===== config.mk =====
export PLATFORM = ihp-sg13g2
export DESIGN_NAME = alu_exec_unit
export DESIGN_NICKNAME = d
export VERILOG_FILES = /design/src/rtl/alu_exec_unit.sv
export SDC_FILE = /design/constraint.sdc
export NUM_CORES = 1
export LEC_CHECK = 0
export BUFFER_PORTS_ARGS = -buffer_cell sg13g2_buf_4
export CAP_MARGIN = 30
export CORE_ASPECT_RATIO = 1.5
export CORE_UTILIZATION = 50
export DETAILED_ROUTE_END_ITERATION = 7
export GPL_ROUTABILITY_DRIVEN = 0
export GPL_TIMING_DRIVEN = 0
export PLACE_DENSITY = 0.69
export SYNTH_ARGS = -nofsm -noshare
export SYNTH_HDL_FRONTEND = slang
export SYNTH_SLANG_ARGS = --single-unit

===== constraint.sdc =====
create_clock -name clk -period 7.3 [get_ports clk]
set_input_delay 0.73 -clock clk [delete_from_list [all_inputs] [get_ports clk]]
set_output_delay 0.73 -clock clk [all_outputs]
set_load 0.03 [all_outputs]

===== src/rtl/alu_exec_unit.sv =====
// alu_exec_unit: RV32I execute-stage ALU with operand mux, funct decode and registered result.
// Define ALU_MUL_EN to add the RV32M multiply group (MUL/MULH/MULHSU/MULHU) to R-type decode.
module alu_exec_unit (
   input  logic        clk,
   input  logic        reset,
   input  logic        en,
   input  logic [31:0] instruction,
   input  logic [3:0]  alu_op,
   input  logic        alu_src,
   input  logic [31:0] read_a,
   input  logic [31:0] read_b,
   input  logic [31:0] imm,
   output logic [31:0] result,
   output logic        zero,
   output logic        illegal
);
   logic [2:0]  f3;
   logic [6:0]  f7;
   logic [31:0] a, b, add_r, sub_r, sll_r, srl_r, sra_r, val, result_next;
   logic        lt, ltu, ill;
   assign f3    = instruction[14:12];
   assign f7    = instruction[31:25];
   assign a     = read_a;
   assign b     = alu_src ? imm : read_b;
   assign add_r = a + b;
   assign sub_r = a - b;
   assign sll_r = a << b[4:0];
   assign srl_r = a >> b[4:0];
   assign sra_r = $signed(a) >>> b[4:0];
   assign lt    = $signed(a) < $signed(b);
   assign ltu   = a < b;
`ifdef ALU_MUL_EN
   logic [63:0] mul_ss, mul_su, mul_uu;
   assign mul_ss = $signed({{32{a[31]}}, a}) * $signed({{32{b[31]}}, b});
   assign mul_su = $signed({{32{a[31]}}, a}) * $signed({32'b0, b});
   assign mul_uu = {32'b0, a} * {32'b0, b};
`endif
   always_comb begin
      val = 32'b0;
      ill = 1'b0;
      case (alu_op)
         4'b0000, 4'b0101: val = add_r;
         4'b0100: val = b;
         4'b0001:
            case (f3)
               3'b000:  val = {31'b0, a == b};
               3'b001:  val = {31'b0, a != b};
               3'b100:  val = {31'b0, lt};
               3'b101:  val = {31'b0, !lt};
               3'b110:  val = {31'b0, ltu};
               3'b111:  val = {31'b0, !ltu};
               default: ill = 1'b1;
            endcase
         4'b0010:
            case (f7)
               7'b0000000:
                  case (f3)
                     3'b000:  val = add_r;
                     3'b001:  val = sll_r;
                     3'b010:  val = {31'b0, lt};
                     3'b011:  val = {31'b0, ltu};
                     3'b100:  val = a ^ b;
                     3'b101:  val = srl_r;
                     3'b110:  val = a | b;
                     default: val = a & b;
                  endcase
               7'b0100000: begin
                  val = f3 == 3'b000 ? sub_r : sra_r;
                  ill = f3 != 3'b000 && f3 != 3'b101;
               end
`ifdef ALU_MUL_EN
               7'b0000001: begin
                  val = f3 == 3'b000 ? mul_ss[31:0] :
                        f3 == 3'b001 ? mul_ss[63:32] :
                        f3 == 3'b010 ? mul_su[63:32] : mul_uu[63:32];
                  ill = f3[2];
               end
`endif
               default: ill = 1'b1;
            endcase
         4'b0011:
            case (f3)
               3'b000:  val = add_r;
               3'b010:  val = {31'b0, lt};
               3'b011:  val = {31'b0, ltu};
               3'b100:  val = a ^ b;
               3'b110:  val = a | b;
               3'b111:  val = a & b;
               3'b001: begin
                  val = sll_r;
                  ill = f7 != 7'b0000000;
               end
               default: begin
                  val = f7 == 7'b0000000 ? srl_r : sra_r;
                  ill = f7 != 7'b0000000 && f7 != 7'b0100000;
               end
            endcase
         default: ill = 1'b1;
      endcase
   end
   // Any undefined decode forces a zero result so downstream sees a clean value.
   assign result_next = ill ? 32'b0 : val;
   always_ff @(posedge clk) begin
      if (!reset) begin
         result  <= 32'b0;
         zero    <= 1'b1;
         illegal <= 1'b0;
      end else if (en) begin
         result  <= result_next;
         zero    <= result_next == 32'b0;
         illegal <= ill;
      end
   end
endmodule


==> After elaboration in Yosys (flattened, before gate mapping) <==
Cells that the tools add are included.
{ "totals": {"out_inout_bits": 34, "register_bits": 34, "word_cells": 57} }
{ "op_classes": {"addsub": 2, "bitwise": 3, "n_lt_le_gt_ge": 2, "n_eq_ne": 17, "n_shift": 3, "n_reduce_logical": 14, "mux": 13} }
{ "op_table": {"columns": ["cell", "n"], "rows": [
  ["$pmux 32 s7", 2],
  ["$pmux 32 s5", 1],
  ["$mux 32", 4],
  ["$lt 32x32->1", 2],
  ["$pmux 32 s2", 1],
  ["$add 32x32->32", 1],
  ["$and 32x32->32", 1],
  ["$eq 32x32->1", 1],
  ["$logic_not 32->1", 1],
  ["$ne 32x32->1", 1],
  ["$or 32x32->32", 1],
  ["$shl 32x5->32", 1],
  ["$shr 32x5->32", 1],
  ["$sshr 32x5->32", 1],
  ["$sub 32x32->32", 1],
  ["$xor 32x32->32", 1],
  ["$eq 3x3->1 const B", 4],
  ["$reduce_or 6->1", 2],
  ["$eq 4x2->1 const B", 2],
  ["$eq 4x3->1 const B", 2],
  ["$eq 7x6->1 const B", 1],
  ["$logic_not 7->1", 1],
  ["$ne 7x6->1 const B", 1],
  ["$reduce_bool 7->1", 1],
  ["15 further kinds", 19]
]} }

==> Depth between registers and ports, before layout <==
Gate-level depths: netlist of the first run.
{ "logic_depth": {"ltp_word": 7, "depth_mapped": 25, "depth_no_buf": 16} }

==> Worst setup path before layout of the first run <==
No wires, ideal clock.
{ "synth_timing": {"path_kind": "input -> register", "start": "in alu_src", "end": "reg zero", "setup_slack_ps": 3917, "setup_time_ps": 117, "n_path_buf": 7, "required_time_ps": 7183, "stages": 23, "arrival_ps": 3266, "path_cell_list": "buf_16 buf_16 mux2_1 buf_8 xnor2_1 nor4_2 nand4_1 a21oi_1 nand3b_1 buf_4 a221oi_1 buf_4 or3_1 buf_4 nand4_1 nand4_1 buf_4 nor3_2 mux2_1 or4_1 a22oi_1 and4_1 a21o_1"} }
{ "synth_via": {"elab_chain_len": 7} }
{ "synth_lines": {"columns": ["item", "line", "source"], "rows": [
  ["start: declaration", "9", "input logic alu_src,"],
  ["$mux 32 *", "24", "assign b = alu_src ? imm : read_b;"],
  ["$add 32x32->32, or another cell as far along", "25", "assign add_r = a + b;"],
  ["$pmux 32 s7, or another cell as far along", "57", "case (f3)"],
  ["$pmux 32 s2, or another cell as far along", "55", "case (f7)"],
  ["$pmux 32 s5 *", "41", "case (alu_op)"],
  ["$mux 32 *", "102", "assign result_next = ill ? 32'b0 : val;"],
  ["$logic_not 32->1 *", "110", "zero <= result_next == 32'b0;"],
  ["end signal: assignment", "106", "zero <= 1'b1;"],
  ["end signal: assignment", "110", null],
  ["end: declaration", "14", "output logic zero,"]
]} }
Every way passes the cells marked *; elsewhere a longest branch is shown, timed or not.
A chain may end at the register's enable or synchronous reset.

==> Worst setup path after layout of the first run <==
Same ends and word-level chain as after synthesis.

==> results of run 1 <==
layout by cell type, fill, tap and decap left out, types with 23 or more instances in the layout:
master	Yosys	routed
tiehi	1	34
mux2_1	123	123
nand2b_1	25	25
buf_4	31	141
mux4_1	46	46
buf_8	15	24
a221oi_1	70	70
nor4_1	23	23
inv_1	60	66
nor2_1	173	173
nand2_1	176	176
nand4_1	39	39
buf_1	153	315
a22oi_1	56	56
a21o_1	47	47
dfrbpq_1	34	34
nand3_1	93	93
xnor2_1	52	52
or2_1	28	28
and2_1	63	63
a21oi_1	179	179
nor3_1	70	70
o21ai_1	203	203
nor2b_1	23	23
buf_2	79	79
layer usage:
metal   routed length [microns]  global-route usage
Metal2                    35500               0.439
Metal3                    35600               0.278
Metal4                    19300              0.0935
Metal5                     1630             0.00117
state kept, by name, indices dropped and copies added (netlist names):
signal and count:
illegal 1, zero 1, result 32
through the flow:
stage / power [mW] / hold slack (ns)
after floorplan: 0.764 / 0.373
after global placement: 0.971 / 0.302
after detailed placement: 1.01 / 0.304
after CTS: 1.16 / 0.311
after global routing: 1.24 / 0.329
final: 1.19 / 0.310
logic make-up (layout without fill, tap and decap cells):
family / after synthesis / count (layout) / synth area share
xor+xnor: 66 / 66 / 0.0430
buf+inv: 342 / 629 / 0.138
mux: 171 / 171 / 0.181
compound gates: 561 / 561 / 0.259
other cells: 1 / 34 / 0.000326
simple gates: 770 / 770 / 0.304
flops: 34 / 34 / 0.0748
report_power, final:
part	internal (mW)	switching, mW	total, mW
Sequential	0.259	0.00229	0.261
Clock	0.0928	0.0543	0.148
Combinational	0.313	0.471	0.784
final cells by class:
cell class / instances / area, sq um / area share
inverters: 62 / 345 / 0.0135
plain buffers: 280 / 2720 / 0.107
multi-input cells: 1568 / 17500 / 0.687
flip-flops and latches: 34 / 1670 / 0.0653
repair buffers: 272 / 2770 / 0.109
clock inverters: 6 / 32.7 / 0.00128
tie cells: 34 / 247 / 0.00967
clock buffers: 9 / 212 / 0.00832
path summary, 6_finish.rpt:
kind,endpoint,slack [ns],cells after the start
worst max register to register,result[19],6.74,3
worst max-delay path,zero,1.22,29
worst min-delay path,result[23],0.31,2
worst min register to register,result[23],0.31,2
critical path: cells and delay by family:
| family | cells | cell delay (ns) |
|---|---|---|
| mux | 1 | 0.20 |
| compound gates | 5 | 0.81 |
| simple gates | 6 | 0.83 |
| buf+inv | 17 | 3.55 |
==> results.md, run 1 <==
- ANT cells: 0
- Postcts setup bufs: 0
- Outcome: finished clean
- Min Tclk post-route: 6.08 ns
- Slowest cell on the critical path: buf_1
- Io pins: 170
- Synth top area cells: mux2_1 10%, o21ai_1 8.3%, mux4_1 7.9%
- Setup ws final: 1.22 ns
- CTS root buf: buf_8
- CTS resizes: 0
- Final nets: between 2000 and 2500
- Initial antenna violation count: 0
- Maximum vdd drop: 1220 uV
- Row count: 67
- H-tree depth: 3
- Setup CP Type: input pin to flop
- Die Span Y: 293 microns
- Clock Tree Buf Depth: 2
- Max incr delay on CP: 0.35 ns
- Post-synthesis cell type count: around 40
- Full die area: 60800 sq um
- Post-Syn Area: around 22000 sq um
- RSZ-0062 raised after global routing: false
- WP data required: 7.35 ns
- Count leader, synth: o21ai_1
- Post-synthesis area per instance: 11.4 sq um
- FF+latch count, synth: 34
- Area leader, netlist: mux2_1
- Largest net degree at the start of global routing: 9
- Worst setup SP type: input pin
- Number of max-cap violations: 0
- Detail Route Antenna Nets: 0
- Crit path DAT: 6.13 ns
- DRT iter0 DRCs: 2490
- Clock latency on the worst-skew pair: 0.17 ns
- Placed Area: 25300 sq um
- Tightest slew margin relative to the limit: 0.710
- Post-DP HPWL: 78.6 mm
- Area delta synth->final: 14.6%
- Top post-synthesis cells by count: 203 x o21ai_1, 179 x a21oi_1, 176 x nand2_1
- Filler cell count: 2672
- First-pass GRT wire length: 130 mm
- Worst-margin pin slew: 0.727 ns
- Initial core utilization: 0.511
- Well tap count: 0
- Clock Sinks: 34
- Vias: 17600
- Post-Route WL: ~92 mm
- Hold crit path type: flop to flop
- CP Max Fanout: 8
- Hold_sp: result[23]
- DR pass1 iterations: 7
- Share of cells above drive strength 1: 0.120
- Sequential area share after synthesis: 0.0748
- Total grt overflow: 0
- # DRC: 0
- LEAKAGE: roughly 1200 nW
- Slew Limit Fails: 0
- Routed wire length per instance: 40.6 microns
- Layout Utilization: 0.586
- Core area: 43500 sq um
- Cts hold-fix bufs: 0
- Dpl cells: approximately 2300
- Gate Count Post-Synth: approximately 2000
- YS warnings: 1
- Total Routing Usage GR: 0.197
- Vias in the first global route: about 16000
- TritonCTS clock tree: done
- Layout Cells excl Fill: 2265
- Power Density: 46.8 nW/um^2
- Setup TNS: 0 ns
- Max-fanout violation count: 0
- CP dominant cell by count: buf_1
- Top_reg_cell synth: dfrbpq_1
- Post-Layout Inst Area: 25500 sq um
- Final clock period utilization by the worst path: 0.833
- Setup WS pre-CTS: 1.05 ns
- Top cell type's share of synthesized area: 0.100
- Crit Reg-Reg Startpoint: result[19]
- Worst Setup End Kind: flop
- Setup violators final: 0
- Vias/cell: 7.75
- Final worst clock skew: 0 ns
- Chip width: 207 microns
- Clock Pin Slew Worst Setup and Hold Paths: 0.03 ns
- # port buffers: 110
- Final hold violations: 0
- CTS buffer count: 9
- Max Clock Freq: 164 MHz
- Crit path from: alu_src
(Power assumes the default switching activity.)
==> run 2, diff against run 1 <==
- PLACE_DENSITY: 0.69 -> 0.71
- clock period: 7.3 -> 5.4 ns (I/O delays scaled with it)
==> run 2 against run 1 <==
  * Setup slack lost 1.1 ns
  * Die area did not move
  * Clock skew is the same
  * Combinational power rose by 35%
  * Wire length is 1.3% lower
  * Largest cell class unchanged
==> results.md, run 2 (same netlist as run 1, synthesis figures left out) <==
- Chip width: 207 microns (unchanged)
- Vias in the first global route: 16000 (-0.66%)
- Full die area: 60800 sq um (unchanged)
- Slew Limit Fails: 0 (unchanged)
- Worst R2R Setup Slack: 4.87 ns (-1.87 ns)
- CP Max Fanout: 8 (unchanged)
- Maximum vdd drop: 1060 uV (-13%)
- Row count: 67 (unchanged)
- Metal3 WL: 34.8 mm (-2.4%)
- Max reg flops: 32 (unchanged)
- Max-fanout violation count: 0 (unchanged)
- Setup violators final: 0 (unchanged)
- Largest net degree at the start of global routing: 9 (unchanged)
- Levels on crit path: 29 (unchanged)
- Layout Utilization: 0.587 (+0.000792)
- CTS root buf: buf_8
- Most common cell after layout, fill and taps aside: buf_1
- Worst setup SP type: input pin
- Tightest slew margin relative to the limit: 0.683 (-0.0264)
- Setup CP Type: input pin to flop
- Filler cell count: 2636 (-1.3%)
- WP data required: 5.45 ns (-1.90 ns)
- Slowest cell on the critical path: buf_1
- Final hold violations: 0 (unchanged)
- Vias: 17600 (+0.034%)
- Cts hold-fix bufs: 0 (unchanged)
- H-tree depth: 3 (unchanged)
- Most frequent cells in the layout: 307 x buf_1, 203 x o21ai_1, 178 x a21oi_1
- Post-Layout Inst Area: 25500 sq um (+0.14%)
- Crit path DAT: 5.31 ns (-0.82 ns)
- Max Clock Freq: between 150 and 200 MHz
- Core area: 43500 sq um (unchanged)
- Crit path max-delay family: buffers and inverters
- Detail Route Antenna Nets: 0 (unchanged)
- Max incr delay on CP: 0.27 ns (-0.08 ns)
- Metal4 WL post-DR: 20.2 mm (+4.9%)
- Reg2reg end: zero
- RSZ-0062 raised after global routing: false
- Clock latency on the worst-skew pair: 0.17 ns (about the same)
- Final clock period utilization by the worst path: 0.973
- Post-DP HPWL: 77.3 mm (-1.6%)
- DR pass1 iterations: 6 (-1)
- Routed wire length per instance: 40.1 microns (-1.3%)
- Well tap count: 0 (unchanged)
- Max layer used: Metal5
- LEAKAGE: 1240 nW (+0.53%)
- Share of cells above drive strength 1: 0.124 (+0.00436)
- Post-Route WL: 90.9 mm (-1.3%)
- FF-to-FF path depth: 2 (-1)
- Total Routing Usage GR: 0.194 (-0.00312)
- Hold Path End: result[23]
- # DRC: 0 (unchanged)
- Worst Hold Path Cells: 2 (unchanged)
- Min Tclk post-route: 5.26 ns
- Largest register by flop count: result
- Initial core utilization: 0.511 (unchanged)
- Worst-margin pin slew: 0.794 ns (+0.0663 ns)
- Die Span Y: 293 microns (unchanged)
- Outcome: finished clean
- Io pins: 170 (unchanged)
- Tot Pwr: 1.61 mW (+35%)
- CTS buffer count: 9 (unchanged)
- Clock Tree Buf Depth: 2 (unchanged)
- # port buffers: 110 (unchanged)
- Placed Area: 25300 sq um (unchanged)
- Vias/cell: 7.75 (about the same)
- Clock Pin Slew Worst Setup and Hold Paths: 0.03 ns (about the same)
- DRT iter0 DRCs: 2500 (+0.40%)
- Final worst clock skew: 0 ns (unchanged)
- Final nets: 2398 (+0.042%)
- Area delta synth->final: 14.8%
- Total grt overflow: 0 (unchanged)
- Buf+Inv Stages, Crit Path: 17 (unchanged)
- Initial antenna violation count: 0 (unchanged)
- First-pass GRT wire length: 129 mm (-1.2%)
- Number of max-cap violations: 0 (unchanged)
- Hold crit path type: flop to flop
- Metal2 Routed Length: 34.1 mm (-4.0%)
- Worst Setup End Kind: flop
- TritonCTS clock tree: done
- Power Density: 63.2 nW/um^2 (+35%)
- Largest regs: result x32, illegal x1, zero x1
- Hold_sp: result[23]
- Crit Reg-Reg Startpoint: zero
- Clock Sinks: 34 (unchanged)
- ANT cells: 0 (unchanged)
-- run 2: cell count changes in the layout (fill, tap and decap cells not counted), sizes merged --
cell	previous run	this run
buf	561	562
-- run 2: worst min-delay path, stage by stage, from the launching register on --
cell	delay, ns
dfrbpq_1	0.18
nand2_1	0.04
a21oi_1	0.06
-- run 2: worst max-delay path by stage --
stage | endpoint | from | slack [ns]
detailed placement | zero | alu_src | -0.52
finish | zero | alu_src | 0.14
CTS | zero | alu_src | 0.01
floorplan | zero | alu_src | 2.21
global route | zero | alu_src | 0.04
global placement | zero | alu_src | 1.29
-- run 2: report_power, final --
group	switching, mW	internal, mW
Combinational	0.635	0.423
Sequential	0.00306	0.350
Clock	0.0759	0.126
-- run 2: what timing repair did --
item,in CTS,in global routing
setup buffers,1,0
gates resized for setup,4,5
pin swaps,1,0
endpoints found under the hold margin,0,0
setup endpoints to repair,1,3
-- run 2: cell type report --
type,count,area (sq um),share of cell area
clock inverters,6,32.7,0.00128
plain buffers,280,2720,0.107
inverters,62,345,0.0135
tie cells,34,247,0.00966
flip-flops and latches,34,1670,0.0652
clock buffers,9,212,0.00831
multi-input cells,1568,17500,0.686
repair buffers,273,2800,0.110
-- run 2: per-stage QoR --
stage / cells / hold WS, ns / setup TNS, ns / setup slack (ns)
3_3_place_gp: 2088 / 0.302 / 0 / 1.29
5_1_grt: 2266 / 0.324 / 0 / 0.0383
4_1_cts: 2266 / 0.310 / 0 / 0.0125
2_1_floorplan: 1978 / 0.373 / 0 / 2.21
3_5_place_dp: 2250 / 0.300 / -0.614 / -0.521
6_report: 2266 / 0.314 / 0 / 0.145
-- run 2: metal layers --
layer,GRT usage,up-vias
Metal3,0.270,1807
Metal4,0.0935,265
Metal1,-,7610
Metal5,0.00152,-
Metal2,0.434,7887
==> run 3, diff against run 2 <==
- PLACE_DENSITY: 0.71 -> not set
- PLACE_DENSITY_LB_ADDON: not set -> 0.08
==> run 3 against run 2 <==
  * Wire length is 1.3% higher
  * Fmax rose by 0.96%
  * Sequential power hardly changed
  * Highest routed layer unchanged
  * Critical endpoint unchanged
  * Core utilization hardly changed
  * Critical path depth unchanged
==> results.md, run 3 (same netlist as run 1, synthesis figures left out) <==
- Setup CP Type: input pin to flop
- Final worst clock skew: 0 ns (unchanged)
- Total Routing Usage GR: 0.196 (+0.00208)
- Reg2reg end: result[1]
- Postcts setup bufs: 0 (-1)
- Total grt overflow: 0 (unchanged)
- CTS buffer count: 9 (unchanged)
- Routed wire length per instance: 40.6 microns (+1.3%)
- Slowest cell on the critical path: buf_1
- Gate power share: 0.657 (about the same)
- Switching power: 717 uW (+0.46%)
- Vias/cell: 7.65 (-1.4%)
- Worst setup SP type: input pin
- Initial antenna violation count: 0 (unchanged)
- Max reg flops: 32 (unchanged)
- DR pass1 iterations: 6 (unchanged)
- Post-DP HPWL: 78.6 mm (+1.6%)
- Slew Limit Fails: 0 (unchanged)
- Max-fanout violation count: 0 (unchanged)
- Clk pwr share: 0.124 (about the same)
- Crit path DAT: 5.26 ns (-0.05 ns)
- Final hold violations: 0 (unchanged)
- Row count: 67 (unchanged)
- Die Span Y: 293 microns (unchanged)
- Max incr delay on CP: 0.26 ns (about the same)
- Setup ws final: 0.195 ns (+0.0499 ns)
- Share of cells above drive strength 1: 0.124 (-0.000828)
- LEAKAGE: 1220 nW (-1.3%)
- Detail Route Antenna Nets: 0 (unchanged)
- Area delta synth->final: 14.7% (about the same)
- Tightest slew margin relative to the limit: 0.698 (+0.0148)
- Io pins: 170 (unchanged)
- Crit Reg-Reg Startpoint: result[1]
- Worst R2R Setup Slack: 4.84 ns (-0.03 ns)
- Clock Sinks: 34 (unchanged)
- Vias in the first global route: 16100 (+0.29%)
- CTS resizes: 5 (+1)
- TritonCTS clock tree: done
- H-tree depth: 3 (unchanged)
- Well tap count: 0 (unchanged)
- Setup WS pre-CTS: -0.717 ns (-0.196 ns)
- Maximum vdd drop: 950 uV (-11%)
- Clock Pin Slew Worst Setup and Hold Paths: 0.03 ns (about the same)
- Chip width: 207 microns (unchanged)
- Core area: 43500 sq um (unchanged)
- First-pass GRT wire length: 129 mm (+0.46%)
- Share of power burned in registers: 0.219 (about the same)
- Full die area: 60800 sq um (unchanged)
- CP dominant cell by count: buf_2
- Power Density: 63.3 nW/um^2 (+0.26%)
- Number of max-cap violations: 0 (unchanged)
- ANT cells: 0 (unchanged)
- Largest regs: result x32, illegal x1, zero x1
- Final clock period utilization by the worst path: 0.964 (-0.00923)
- DRT iter0 DRCs: 2103 (-16%)
- Sw frac: 0.443 (+0.00123)
- Min Tclk post-route: 5.21 ns (-0.0499 ns)
- WP data required: 5.45 ns (about the same)
- Clock latency on the worst-skew pair: 0.17 ns (about the same)
- Internal power: 899 uW (about the same)
- Most frequent cells in the layout: 307 x buf_1, 203 x o21ai_1, 179 x a21oi_1
- Most common cell after layout, fill and taps aside: buf_1
- CTS root buf: buf_8
- Worst-margin pin slew: 0.757 ns (-0.0371 ns)
- CP Max Fanout: 8 (unchanged)
- Worst Setup End Kind: flop
- FF-to-FF path depth: 3 (+1)
- Max Clock Freq: 192 MHz (+0.96%)
- Crit path from: alu_src
- # DRC: 0 (unchanged)
- RSZ-0062 raised after global routing: false
- Initial core utilization: 0.511 (unchanged)
- Critical Path End: zero
- Largest register by flop count: result
- Clock Tree Buf Depth: 2 (unchanged)
- Tot Pwr: 1.62 mW (+0.18%)
- Post-Route WL: 92.1 mm (+1.3%)
- Hold crit path type: flop to flop
- Final nets: 2397 (-0.042%)
- Setup violators final: 0 (unchanged)
- Outcome: finished clean
- # port buffers: 110 (unchanged)
- Cts hold-fix bufs: 0 (unchanged)
- Vias: 17300 (-1.4%)
- Largest net degree at the start of global routing: 9 (unchanged)
- Worst hold slack: 0.305 ns (-0.00886 ns)
-- run 3: power by group through the flow --
stage               combinational, mW  clock (mW)  sequential (mW)
floorplan                       0.670           0            0.362
global placement                0.961           0            0.356
detailed placement               1.02           0            0.356
CTS                              1.02       0.202            0.353
global route                     1.11       0.214            0.354
finish                           1.06       0.201            0.353
-- run 3: metrics by stage --
stage                     cells  setup TNS, ns  area, sq um  utilization
after detailed placement   2250          -1.31        25300        0.581
after floorplan            1978              0        22500            -
final                      2265              0        25500        0.587
after global placement     2088              0        24100        0.554
after CTS                  2265              0        25500        0.586
after global routing       2265              0        25500        0.587
-- run 3: worst min-delay path by stage --
stage	startpoint	endpoint	slack (ns)	cells after the start
CTS	result[20]	result[20]	0.31	2
global placement	result[25]	result[25]	0.30	2
floorplan	result[24]	result[24]	0.37	2
global route	result[20]	result[20]	0.32	2
finish	result[20]	result[20]	0.30	2
detailed placement	result[20]	result[20]	0.30	2
-- run 3: per-layer routing --
metal   wire (microns)  global-route usage  part of all wire
Metal2           35900               0.437              0.39
Metal5            1230             0.00222             0.013
Metal3           35900               0.276              0.39
Metal4           19100              0.0919              0.21
-- run 3: critical path: cells and delay by family --
kind	cells	cell delay [ns]
muxes	1	0.18
AOI/OAI and AO/OA	5	0.79
buffers and inverters	17	2.92
and+or+nand+nor	6	0.82
-- run 3: area by class of cell --
class	count	area (sq um)
Inverter	62	345
Clock inverter	6	32.7
Clock buffer	9	212
Buffer	280	2720
Timing Repair Buffer	272	2790
Sequential cell	34	1670
Multi-Input combinational cell	1568	17500
Tie cell	34	247
Fill cell	2710	18000
